## config.mk

```make
export PLATFORM = ihp-sg13g2
export DESIGN_NAME = fft_control
export DESIGN_NICKNAME = d
export VERILOG_FILES = /design/src/rtl/fft_pkg.sv /design/src/rtl/fft_agu.sv /design/src/rtl/fft_control.sv
export SDC_FILE = /design/constraint.sdc
export NUM_CORES = 1
export LEC_CHECK = 0
export ABC_AREA = 1
export BUFFER_PORTS_ARGS = -buffer_cell sg13g2_buf_2
export CORE_MARGIN = 20
export CORE_UTILIZATION = 30
export CTS_BUF_LIST = sg13g2_buf_8
export CTS_CLUSTER_SIZE = 7
export DETAILED_ROUTE_END_ITERATION = 16
export PLACE_DENSITY = 0.54
export SLEW_MARGIN = 30
export SYNTH_ARGS = -nofsm -noshare
export SYNTH_HDL_FRONTEND = slang
export SYNTH_SLANG_ARGS = --single-unit
```

## constraint.sdc

```tcl
create_clock -name clk -period 2 [get_ports clk]
set_input_delay 0.2 -clock clk [delete_from_list [all_inputs] [get_ports clk]]
set_output_delay 0.2 -clock clk [all_outputs]
set_load 0.02 [all_outputs]
```

## src/rtl/fft_pkg.sv

```systemverilog
// rtl/fft_pkg.sv - shared types, defaults and rotate helper for the FFT sequencer
package fft_pkg;

    localparam int DEFAULT_WIDTH = 16;
    localparam int DEFAULT_N_2   = 5;

    // Widest address the rotate helper supports; callers truncate to their own N_2.
    localparam int ROT_MAX   = 32;
    localparam int ROT_IDX_W = $clog2(ROT_MAX);

    typedef enum logic [1:0] {
        IDLE,
        READ,
        WRITE,
        DONE
    } fft_state_t;

    // Rotate the low 'bits' bits of value left by 'amount', wrapping within 'bits'.
    function automatic logic [ROT_MAX-1:0] rotl(
        input logic [ROT_MAX-1:0] value,
        input int unsigned        amount,
        input int unsigned        bits
    );
        logic [ROT_MAX-1:0]   result;
        logic [ROT_IDX_W-1:0] pos;
        int unsigned          dst;
        result = '0;
        for (int j = 0; j < ROT_MAX; j++) begin
            if (j < int'(bits)) begin
                dst         = (int'(j) + amount) % bits;
                pos         = dst[ROT_IDX_W-1:0];
                result[pos] = value[j[ROT_IDX_W-1:0]];
            end
        end
        return result;
    endfunction

endpackage

```

## src/rtl/fft_agu.sv

```systemverilog
// rtl/fft_agu.sv - combinational butterfly address and twiddle index generator
module fft_agu
    import fft_pkg::*;
#(
    parameter int N_2     = DEFAULT_N_2,
    parameter int LEVEL_W = $clog2(N_2)
) (
    input  logic [LEVEL_W-1:0] level,
    input  logic [N_2-2:0]     i,
    output logic [N_2-1:0]     adra,
    output logic [N_2-1:0]     adrb,
    output logic [N_2-2:0]     twiddleadr
);

    always_comb begin
        adra = N_2'(rotl(ROT_MAX'({i, 1'b0}), 32'(level), N_2));
        adrb = N_2'(rotl(ROT_MAX'({i, 1'b1}), 32'(level), N_2));
        // Keep only the top 'level' bits of i; level 0 masks everything away.
        twiddleadr = i & (N_2-1)'(~((ROT_MAX'(1) << (ROT_MAX'(N_2 - 1) - ROT_MAX'(level)))
                                    - ROT_MAX'(1)));
    end

endmodule

```

## src/rtl/fft_control.sv

```systemverilog
// rtl/fft_control.sv - in-place radix-2 DIT FFT butterfly sequencer
module fft_control
    import fft_pkg::*;
#(
    parameter int width = DEFAULT_WIDTH,
    parameter int N_2   = DEFAULT_N_2
) (
    input  logic           clk,
    input  logic           reset,
    input  logic           start,
    output logic           busy,
    output logic           done,
    output logic           we,
    output logic [N_2-1:0] adra,
    output logic [N_2-1:0] adrb,
    output logic [N_2-2:0] twiddleadr
);

    localparam int LEVEL_W = $clog2(N_2);
    localparam logic [LEVEL_W-1:0] LEVEL_LAST = LEVEL_W'(N_2 - 1);
    localparam logic [N_2-2:0]     I_LAST     = '1;

    if (width < 1) begin : g_width_check
        $error("fft_control: width must be positive");
    end

    fft_state_t         state_q, state_d;
    logic [LEVEL_W-1:0] level_q, level_d;
    logic [N_2-2:0]     i_q, i_d;

    always_ff @(posedge clk) begin
        if (reset) begin
            state_q <= IDLE;
            level_q <= '0;
            i_q     <= '0;
        end else begin
            state_q <= state_d;
            level_q <= level_d;
            i_q     <= i_d;
        end
    end

    always_comb begin
        state_d = state_q;
        level_d = level_q;
        i_d     = i_q;
        case (state_q)
            IDLE: begin
                if (start) begin
                    state_d = READ;
                    level_d = '0;
                    i_d     = '0;
                end
            end
            READ: state_d = WRITE;
            WRITE: begin
                if (i_q != I_LAST) begin
                    i_d     = i_q + 1'b1;
                    state_d = READ;
                end else if (level_q != LEVEL_LAST) begin
                    i_d     = '0;
                    level_d = level_q + 1'b1;
                    state_d = READ;
                end else begin
                    state_d = DONE;
                end
            end
            DONE: begin
                state_d = IDLE;
                level_d = '0;
                i_d     = '0;
            end
            default: state_d = IDLE;
        endcase
    end

    assign busy = (state_q == READ) || (state_q == WRITE);
    assign we   = (state_q == WRITE);
    assign done = (state_q == DONE);

    fft_agu #(
        .N_2     (N_2),
        .LEVEL_W (LEVEL_W)
    ) u_agu (
        .level      (level_q),
        .i          (i_q),
        .adra       (adra),
        .adrb       (adrb),
        .twiddleadr (twiddleadr)
    );

endmodule

```

==> impl_metrics.py, run 1 <==
metrics = {
    "hold_path": {
        "min_path_type": "input pin to flip-flop",
    },
    "worst_setup_path": {
        "crit_chain": "inv_1 > nor2_1 > nand2_1 > o21ai_1 > inv_1 > nor2_1 > nor3_1 > nand2_1 > buf_2",
        "cp_num_buf_inv": 3,
        "end_kind": "output pin",
        "cp_slowest_stage_delay_ns": 0.22,
        "cp_slowest_cell": "dfrbpq_1",
        "r2r_end": "i_q[1]",
        "crit_start": "level_q[0]",
        "cp-endpoint": "adrb[4]",
        "r2r_slack_ns": 0.93,
        "cp_data_arrival_time_ns": 1.13,
        "r2r-start": "state_q[1]",
        "crit_cells": 9,
        "cp_max_fo": 6,
        "critical_path.top_delay_family": "simple AND/OR/NAND/NOR gates",
        "worstSetupPathType": "flip-flop to output pin",
        "cp-start-kind": "flip-flop",
        "reg2reg_depth": 8,
        "cp.required_ns": 1.80,
    },
    "synthesis": {
        "synth_cell_types": 20,
        "netlist.area_leader.share_pct": 33.0,
        "synth_compound_area_share_pct": 10.5,
        "yosys.area.top_type": "dfrbpq_1",
        "yosysWarningCount": 1,
        "yosysMostFrequentCell": "nand2_1",
        "muxShareOfSynthArea_pct": 0,
        "synth_xor_area_share_pct": 1.09,
        "synth.avg_cell_area_um2": 11.2,
        "ys_top_cells_by_area": "dfrbpq_1 (33%), nand2_1 (17%), nor2_1 (7.6%)",
        "syn_inst": 119,
        "ys_seq_area_share_pct": 33.0,
        "synth-simple-area-share_pct": 47.1,
        "ys_ff_latch": 9,
        "synth_flop_cell": "dfrbpq_1",
        "synth_comb_area_leader": "simple AND/OR/NAND/NOR gates",
        "netlist_area_um2": 1340,
        "synth_commonest_cells": "nand2_1 (31), inv_1 (17), nor2_1 (14), a21oi_1 (10), nand3_1 (10)",
    },
    "clock_tree": {
        "hold_buffers": 0,
        "clockBufferDepth": 2,
        "clk_latency_ns": 0.12,
        "cts_sinks": 9,
        "cts_resized": 0,
        "cts_buffers": 3,
        "htreeDepth": 1,
        "clk_pin_slew_ns": 0.03,
        "cts_root_buffer": "buf_8",
        "cts_tree": "done",
        "cts_setup_buffers": 0,
    },
    "floorplan": {
        "initial_utilization_pct": 33.3,
        "taps": 0,
        "io_pins": 20,
        "dieHeight_um": 107,
        "rows": 16,
        "core_um2": 4010,
        "die-area_um2": 11400,
        "die_x_um": 107,
    },
    "sta": {
        "rsz0062_at_grt": "no",
        "relSlewSlack_pct": 90.6,
        "setup_tns_ns": 0,
        "finalHoldViolCount": 0,
        "period_minus_slack_ns": 1.33,
        "fmax_ghz": 0.750,
        "drv_slew": 0,
        "tightest_slew_ns": 0.236,
        "clock_skew_ns": 0.000283,
        "finalCritPeriodShare_pct": 66.7,
        "setup_viol": 0,
        "drv_fanout": 0,
        "worst_slack_ns": 0.667,
    },
    "layout": {
        "fin_cells": 151,
        "fin_nets": 155,
        "multi_input_area_um2": 784,
        "area_growth_syn_to_layout_pct": 23.5,
        "diodes": 0,
        "nFillCells": 273,
        "regArea_um2": 441,
        "drive_gt1_share_pct": 19.9,
        "final_core_util_pct": 41.2,
    },
    "power_and_ir_drop": {
        "ir_worst_vdd_uv": 1640,
        "power_density_nw_per_um2": 305,
        "p_leak_nw": 151,
    },
    "drt": {
        "antenna_left": 0,
        "wirelength_um": 2870,
        "drt_iter0_drc": 27,
        "detail_route.wl_per_cell_um": 19.0,
        "dr_total_vias": 806,
        "avgViaCountPerCell": 5.34,
        "dr.pass1.iters": 4,
        "drc_errors": 0,
    },
    "grt": {
        "grt_max_degree": 9,
        "grt_pass1_vias": 857,
        "grt_pass1_wl_um": 4800,
        "antenna_found_initial": 0,
        "grt_use_total_pct": 3.76,
        "grt_overflow_total": 0,
    },
    "run": {
        "max_cap_violations": 0,
    },
    "placed_design": {
        "gp_congestion": 0.497,
        "dp.cells": 147,
        "dp_slack_ns": 0.820,
        "dp_hpwl_um": 2430,
        "numPortBuffers": 19,
    },
    "status": {
        "status": "complete, no violations",
    },
}
worst min path at each step:
stage / slack (ns) / to / start / cells past startpoint
after floorplan: 0.25 / i_q[0] / reset / 1
final: 0.24 / i_q[0] / reset / 2
after global routing: 0.24 / i_q[0] / reset / 2
after detailed placement: 0.31 / state_q[0] / state_q[0] / 1
after CTS: 0.24 / i_q[0] / reset / 2
after global placement: 0.30 / state_q[0] / state_q[0] / 1
metrics by stage:
step / instance area [um2] / hold slack [ns] / total power, mW
global placement: 1570 / 0.301 / 0.343
finish: 1650 / 0.242 / 0.503
CTS: 1650 / 0.239 / 0.509
global route: 1650 / 0.244 / 0.527
floorplan: 1390 / 0.253 / 0.318
detailed placement: 1570 / 0.306 / 0.345
cells in the final DEF (no fill, tap or decap):
cell type,count
inv_1,18
buf_1,1
nor2_1,14
nand2b_1,4
nand3b_1,1
nand4_1,1
nor2b_2,1
nor2b_1,3
dfrbpq_1,9
nand2_2,3
buf_2,19
nor3_2,2
nor3_1,4
o21ai_1,3
nand2_1,31
inv_4,1
a21oi_1,10
a22oi_1,2
buf_8,3
xnor2_1,1
nor2_2,1
tiehi,9
nand3_1,10
state kept, by name, summed over array words and instances (netlist names):
signal,cells
i_q,4
level_q,3
state_q,2
metal layers:
| layer | vias up | wire length, um | global-route usage (%) |
|---|---|---|---|
| Metal5 | - | 0 | 0 |
| Metal3 | 8 | 1380 | 6.49 |
| Metal2 | 357 | 1470 | 8.79 |
| Metal1 | 441 | - | - |
| Metal4 | 0 | 19 | 0 |
where the power goes:
part / internal, mW / switching [mW]
logic: 0.0286 / 0.0518
registers: 0.254 / 0.00760
clock network: 0.112 / 0.0490
worst reg2reg max path: cells and delay by family, from the launching register on:
| kind | cells | stage delay, ns |
|---|---|---|
| AO/OA/AOI/OAI | 1 | 0.07 |
| AND/OR/NAND/NOR | 5 | 0.46 |
| flip-flops | 1 | 0.23 |
| buffers and inverters | 2 | 0.19 |
logic make-up after synthesis:
logic type,after synthesis
xor gates and xnor gates,1
AOI/OAI and AO/OA,15
and+or+nand+nor,75
buffers and inverters,18
other,1
DFF,9
area by class of cell:
type | instances | share of cell area, %
multi-input combinational | 91 | 47.5
sequential | 9 | 26.7
timing repair buffer | 20 | 10.9
inverter | 18 | 6.27
clock buffer | 3 | 4.29
tie | 9 | 3.96
clock inverter | 1 | 0.330
(Power assumes the default switching activity.)
==> inputs of run 2 (changes only) <==
==> constraint.sdc (replaced) <==
create_clock -name clk -period 1.3 [get_ports clk]
set_input_delay 0.13 -clock clk [delete_from_list [all_inputs] [get_ports clk]]
set_output_delay 0.13 -clock clk [all_outputs]
set_load 0.02 [all_outputs]
==> impl_metrics.py, run 2 (same netlist as run 1, synthesis figures left out) <==
metrics = {
    "status": {
        "status": "complete, no violations",
    },
    "grt": {
        "grt_max_degree": 9,
        "grt_use_total_pct": 3.76,
        "grt_pass1_wl_um": 4770,
        "grt_overflow_total": 0,
        "antenna_found_initial": 0,
        "grt_pass1_vias": 840,
    },
    "layout": {
        "diodes": 0,
        "largest_reg_flops": 4,
        "top_regs": "i_q: 4 flops, level_q: 3 flops, state_q: 2 flops",
        "final_common_cell": "nand2_1",
        "fin_cells": 155,
        "area_growth_syn_to_layout_pct": 27.0,
        "regMostFlops": "i_q",
        "nFillCells": 291,
        "drive_gt1_share_pct": 22.6,
        "multi_input_area_um2": 798,
        "regArea_um2": 443,
        "fin_nets": 159,
        "layout_common_cells": "nand2_1 (30), buf_2 (19), inv_1 (17)",
        "final_core_util_pct": 42.3,
    },
    "hold_path": {
        "min_path_type": "input pin to flip-flop",
        "hold_depth": 2,
    },
    "clock_tree": {
        "htreeDepth": 1,
        "cts_tree": "done",
        "clk_pin_slew_ns": 0.03,
        "cts_buffers": 3,
        "cts_sinks": 9,
        "cts_root_buffer": "buf_8",
        "clockBufferDepth": 2,
        "clk_latency_ns": 0.12,
    },
    "sta": {
        "clock_skew_ns": 0.00171,
        "drv_slew": 0,
        "fmax_ghz": 0.853,
        "relSlewSlack_pct": 92.8,
        "whs_ns": 0.173,
        "tightest_slew_ns": 0.181,
        "finalCritPeriodShare_pct": 90.2,
        "period_minus_slack_ns": 1.17,
        "finalHoldViolCount": 0,
        "setup_viol": 0,
        "drv_fanout": 0,
    },
    "floorplan": {
        "initial_utilization_pct": 33.3,
        "core_um2": 4010,
        "taps": 0,
        "die-area_um2": 11400,
        "rows": 16,
        "die_x_um": 107,
        "dieHeight_um": 107,
        "io_pins": 20,
    },
    "worst_setup_path": {
        "cp_num_buf_inv": 1,
        "worstSetupPathType": "flip-flop to output pin",
        "cp_data_arrival_time_ns": 1.04,
        "critical_path.top_delay_family": "simple AND/OR/NAND/NOR gates",
        "end_kind": "output pin",
        "crit_cells": 6,
        "cp_slowest_cell": "dfrbpq_1",
        "cp-start-kind": "flip-flop",
        "reg2reg_depth": 8,
        "crit_chain": "xnor2_1 > nand2_1 > o21ai_1 > nor3_2 > nand2_1 > buf_2",
        "cp.required_ns": 1.17,
        "cpMostUsedCell": "nand2_1",
        "cp_max_fo": 6,
        "cp_slowest_stage_delay_ns": 0.24,
    },
    "drt": {
        "dr_total_vias": 812,
        "wirelength_um": 2870,
        "dr.pass1.iters": 4,
        "top_layer": "Metal4",
        "detail_route.wl_per_cell_um": 18.5,
        "avgViaCountPerCell": 5.24,
        "wl_metal2_um": 1500,
        "antenna_left": 0,
        "route.metal4.wl_um": 28,
        "wl_metal3_um": 1340,
        "drt_iter0_drc": 29,
        "drc_errors": 0,
    },
    "placed_design": {
        "dp.cells": 147,
        "dp_hpwl_um": 2350,
        "gp_congestion": 0.497,
        "numPortBuffers": 19,
    },
    "power_and_ir_drop": {
        "power_density_nw_per_um2": 461,
        "ir_worst_vdd_uv": 11300,
        "p_leak_nw": 146,
    },
    "run": {
        "max_cap_violations": 0,
    },
}
==> run 2: cell count changes in the layout (fill, tap and decap cells not counted), sizes merged <==
cell  delta
buf      +4
==> run 2: timing repair <==
item                                    CTS  global route
setup buffers                             0             4
resized for setup                         0             5
hold buffers                              0             0
endpoints found under the setup margin    0             6
==> run 2: final cells by class <==
cell class              instances  share of cell area [%]
flip-flops and latches          9                    26.1
clock inverters                 1                   0.321
multi-input cells              91                    47.1
repair buffers                 24                    12.3
tie cells                       9                    3.85
clock buffers                   3                    4.17
inverters                      18                    6.20
==> run 2: metal layers <==
layer | track usage (%) | vias to the layer above
Metal1 | - | 450
Metal2 | 8.97 | 350
Metal3 | 6.39 | 12
Metal4 | 0 | 0
Metal5 | 0 | -
==> run 2: where the power goes <==
part           total [mW]  internal (mW)  switching [mW]
Combinational       0.130         0.0487          0.0813
Clock               0.249          0.172          0.0765
Sequential          0.404          0.392          0.0121
Total               0.783          0.613           0.170
==> run 2: final timing paths <==
kind | startpoint | to | slack, ns
setup / recovery | level_q[0] | adrb[4] | 0.13
hold / removal | reset | state_q[1] | 0.17
setup reg to reg | level_q[0] | i_q[0] | 0.27
hold reg to reg | state_q[0] | state_q[0] | 0.31
==> run 2: per-stage QoR <==
step                power, mW  area (um2)  worst slack, ns  setup TNS (ns)
finish                  0.783        1700            0.127               0
global route            0.818        1700         -0.00140        -0.00140
CTS                     0.780        1650           0.0524               0
detailed placement      0.529        1570            0.194               0
global placement        0.528        1570            0.218               0
floorplan               0.489        1390            0.236               0
==> inputs of run 3 (changes only) <==
--- a/config.mk
+++ b/config.mk
@@ -5,14 +5,12 @@
 export SDC_FILE = /design/constraint.sdc
 export NUM_CORES = 1
 export LEC_CHECK = 0
-export ABC_AREA = 1
 export BUFFER_PORTS_ARGS = -buffer_cell sg13g2_buf_2
-export CORE_MARGIN = 20
 export CORE_UTILIZATION = 30
 export CTS_BUF_LIST = sg13g2_buf_8
 export CTS_CLUSTER_SIZE = 7
 export DETAILED_ROUTE_END_ITERATION = 16
-export PLACE_DENSITY = 0.54
+export PLACE_DENSITY = 0.53
 export SLEW_MARGIN = 30
 export SYNTH_ARGS = -nofsm -noshare
 export SYNTH_HDL_FRONTEND = slang
==> impl_metrics.py, run 3 <==
metrics = {
    "status": {
        "status": "complete, no violations",
    },
    "drt": {
        "detail_route.wl_per_cell_um": 21.1,
        "drt_iter0_drc": 49,
        "dr_total_vias": 925,
        "antenna_left": 0,
        "dr.pass1.iters": 4,
        "top_layer": "Metal4",
        "wl_metal2_um": 1820,
        "drc_errors": 0,
        "route.metal4.wl_um": 14,
        "avgViaCountPerCell": 5.78,
        "wl_metal3_um": 1550,
        "wirelength_um": 3380,
    },
    "floorplan": {
        "core_um2": 5270,
        "taps": 0,
        "die_x_um": 109,
        "initial_utilization_pct": 31.0,
        "dieHeight_um": 109,
        "rows": 19,
        "io_pins": 20,
        "die-area_um2": 11900,
    },
    "worst_setup_path": {
        "cp_slowest_stage_delay_ns": 0.21,
        "critical_path.top_delay_family": "compound AO/OA/AOI/OAI gates",
        "crit_start": "level_q[2]",
        "worstSetupPathType": "flip-flop to output pin",
        "cp_max_fo": 8,
        "r2r_end": "i_q[0]",
        "cp.required_ns": 1.17,
        "cp-start-kind": "flip-flop",
        "end_kind": "output pin",
        "r2r-start": "i_q[3]",
        "cpMostUsedCell": "buf_2",
        "r2r_slack_ns": 0.24,
        "cp_data_arrival_time_ns": 1.05,
        "cp_slowest_cell": "dfrbpq_2",
        "cp_num_buf_inv": 2,
        "reg2reg_depth": 4,
        "crit_chain": "buf_2 > nor2b_2 > a22oi_1 > o21ai_1 > a21oi_1 > buf_2",
    },
    "layout": {
        "largest_reg_flops": 4,
        "regArea_um2": 443,
        "multi_input_area_um2": 976,
        "final_common_cell": "buf_2",
        "layout_common_cells": "buf_2 (21), o21ai_1 (14), nor2_1 (13), buf_1 (13)",
        "top_regs": "i_q: 4 flops, level_q: 3 flops, state_q: 2 flops",
        "regMostFlops": "i_q",
        "area_growth_syn_to_layout_pct": 15.9,
        "fin_nets": 164,
        "nFillCells": 371,
        "drive_gt1_share_pct": 20.0,
        "diodes": 0,
    },
    "hold_path": {
        "min_to": "level_q[2]",
        "worstHoldStart": "reset",
        "min_path_type": "input pin to flip-flop",
        "hold_depth": 2,
    },
    "synthesis": {
        "yosys.area.top_type": "dfrbpq_1",
        "syn_inst": 125,
        "netlist_area_um2": 1640,
        "ys_seq_area_share_pct": 26.9,
        "synth_flop_cell": "dfrbpq_1",
        "netlist.area_leader.share_pct": 26.9,
        "synth_cell_types": 32,
        "ys_ff_latch": 9,
        "yosysMostFrequentCell": "o21ai_1",
        "ys_top_cells_by_area": "dfrbpq_1 (27%), o21ai_1 (7.8%), buf_8 (5.8%)",
        "yosysWarningCount": 1,
        "synth.avg_cell_area_um2": 13.1,
        "synth_commonest_cells": "o21ai_1 (14), nor2_1 (13), dfrbpq_1 (9), inv_1 (8), a21oi_1 (7)",
    },
    "power_and_ir_drop": {
        "p_leak_nw": 215,
        "power.total_mw": 0.681,
        "power_density_nw_per_um2": 359,
        "ir_worst_vdd_uv": 2700,
    },
    "sta": {
        "rsz0062_at_grt": "no",
        "whs_ns": 0.160,
        "drv_fanout": 0,
        "fmax_ghz": 0.844,
        "drv_slew": 0,
        "worst_slack_ns": 0.116,
        "clock_skew_ns": 0.00213,
        "setup_viol": 0,
        "finalCritPeriodShare_pct": 91.1,
        "relSlewSlack_pct": 91.0,
        "tightest_slew_ns": 0.226,
        "finalHoldViolCount": 0,
        "period_minus_slack_ns": 1.18,
        "setup_tns_ns": 0,
    },
    "clock_tree": {
        "cts_root_buffer": "buf_8",
        "cts_sinks": 9,
        "clk_pin_slew_ns": 0.03,
        "cts_buffers": 3,
        "clockBufferDepth": 2,
        "clk_latency_ns": 0.12,
        "htreeDepth": 1,
        "cts_tree": "done",
    },
    "grt": {
        "grt_use_total_pct": 4.05,
        "grt_overflow_total": 0,
        "grt_pass1_wl_um": 5590,
        "antenna_found_initial": 0,
        "grt_pass1_vias": 958,
        "grt_max_degree": 9,
    },
    "run": {
        "max_cap_violations": 0,
    },
    "placed_design": {
        "dp_hpwl_um": 2750,
        "gp_congestion": 0.510,
        "numPortBuffers": 19,
        "dp_slack_ns": 0.137,
    },
}
run 3: worst max-delay path by stage:
stage,to,slack [ns],depth (start not counted)
floorplan,adrb[1],0.31,5
global placement,adra[2],0.19,6
detailed placement,adrb[2],0.14,6
CTS,adrb[2],0.04,6
global route,adrb[1],0.02,6
finish,adra[0],0.12,6
run 3: what timing repair did:
| item | 4_1_cts | 5_1_grt |
|---|---|---|
| endpoints found under the setup margin | 2 | 4 |
| pin swaps | 0 | 1 |
| cloned | 0 | 0 |
| gates resized for setup | 1 | 3 |
| endpoints found under the hold margin | 0 | 0 |
| hold buffers | 0 | 0 |
| setup buffers | 0 | 1 |
run 3: where the power goes:
group	switching, mW	total [mW]	internal [mW]
Combinational	0.0294	0.0461	0.0167
Sequential	0.00359	0.385	0.381
Clock	0.0782	0.250	0.172
run 3: cell type report:
| class | instances | share of cell area (%) |
|---|---|---|
| multi-input cells | 95 | 51.5 |
| flip-flops and latches | 9 | 23.3 |
| repair buffers | 34 | 15.0 |
| clock buffers | 3 | 3.73 |
| tie cells | 9 | 3.44 |
| inverters | 9 | 2.68 |
| clock inverters | 1 | 0.287 |
run 3: layer usage:
| metal | global-route usage, % | up-vias |
|---|---|---|
| Metal1 | - | 499 |
| Metal2 | 10.4 | 420 |
| Metal3 | 6.35 | 6 |
| Metal4 | 0 | 0 |
| Metal5 | 0 | - |
run 3: through the flow:
step / cell area (um2) / cells / util [%]
floorplan: 1690 / 133 / -
global placement: 1800 / 155 / 34.1
detailed placement: 1800 / 155 / 34.1
CTS: 1870 / 159 / 35.5
global route: 1900 / 160 / 35.9
finish: 1900 / 160 / 35.9
run 3: logic make-up after synthesis:
group	synth area share (%)
and+or+nand+nor	30.4
DFF	26.9
buffers and inverters	13.6
muxes	4.55
other	0.444
AOI/OAI and AO/OA	22.3
xor gates and xnor gates	1.77
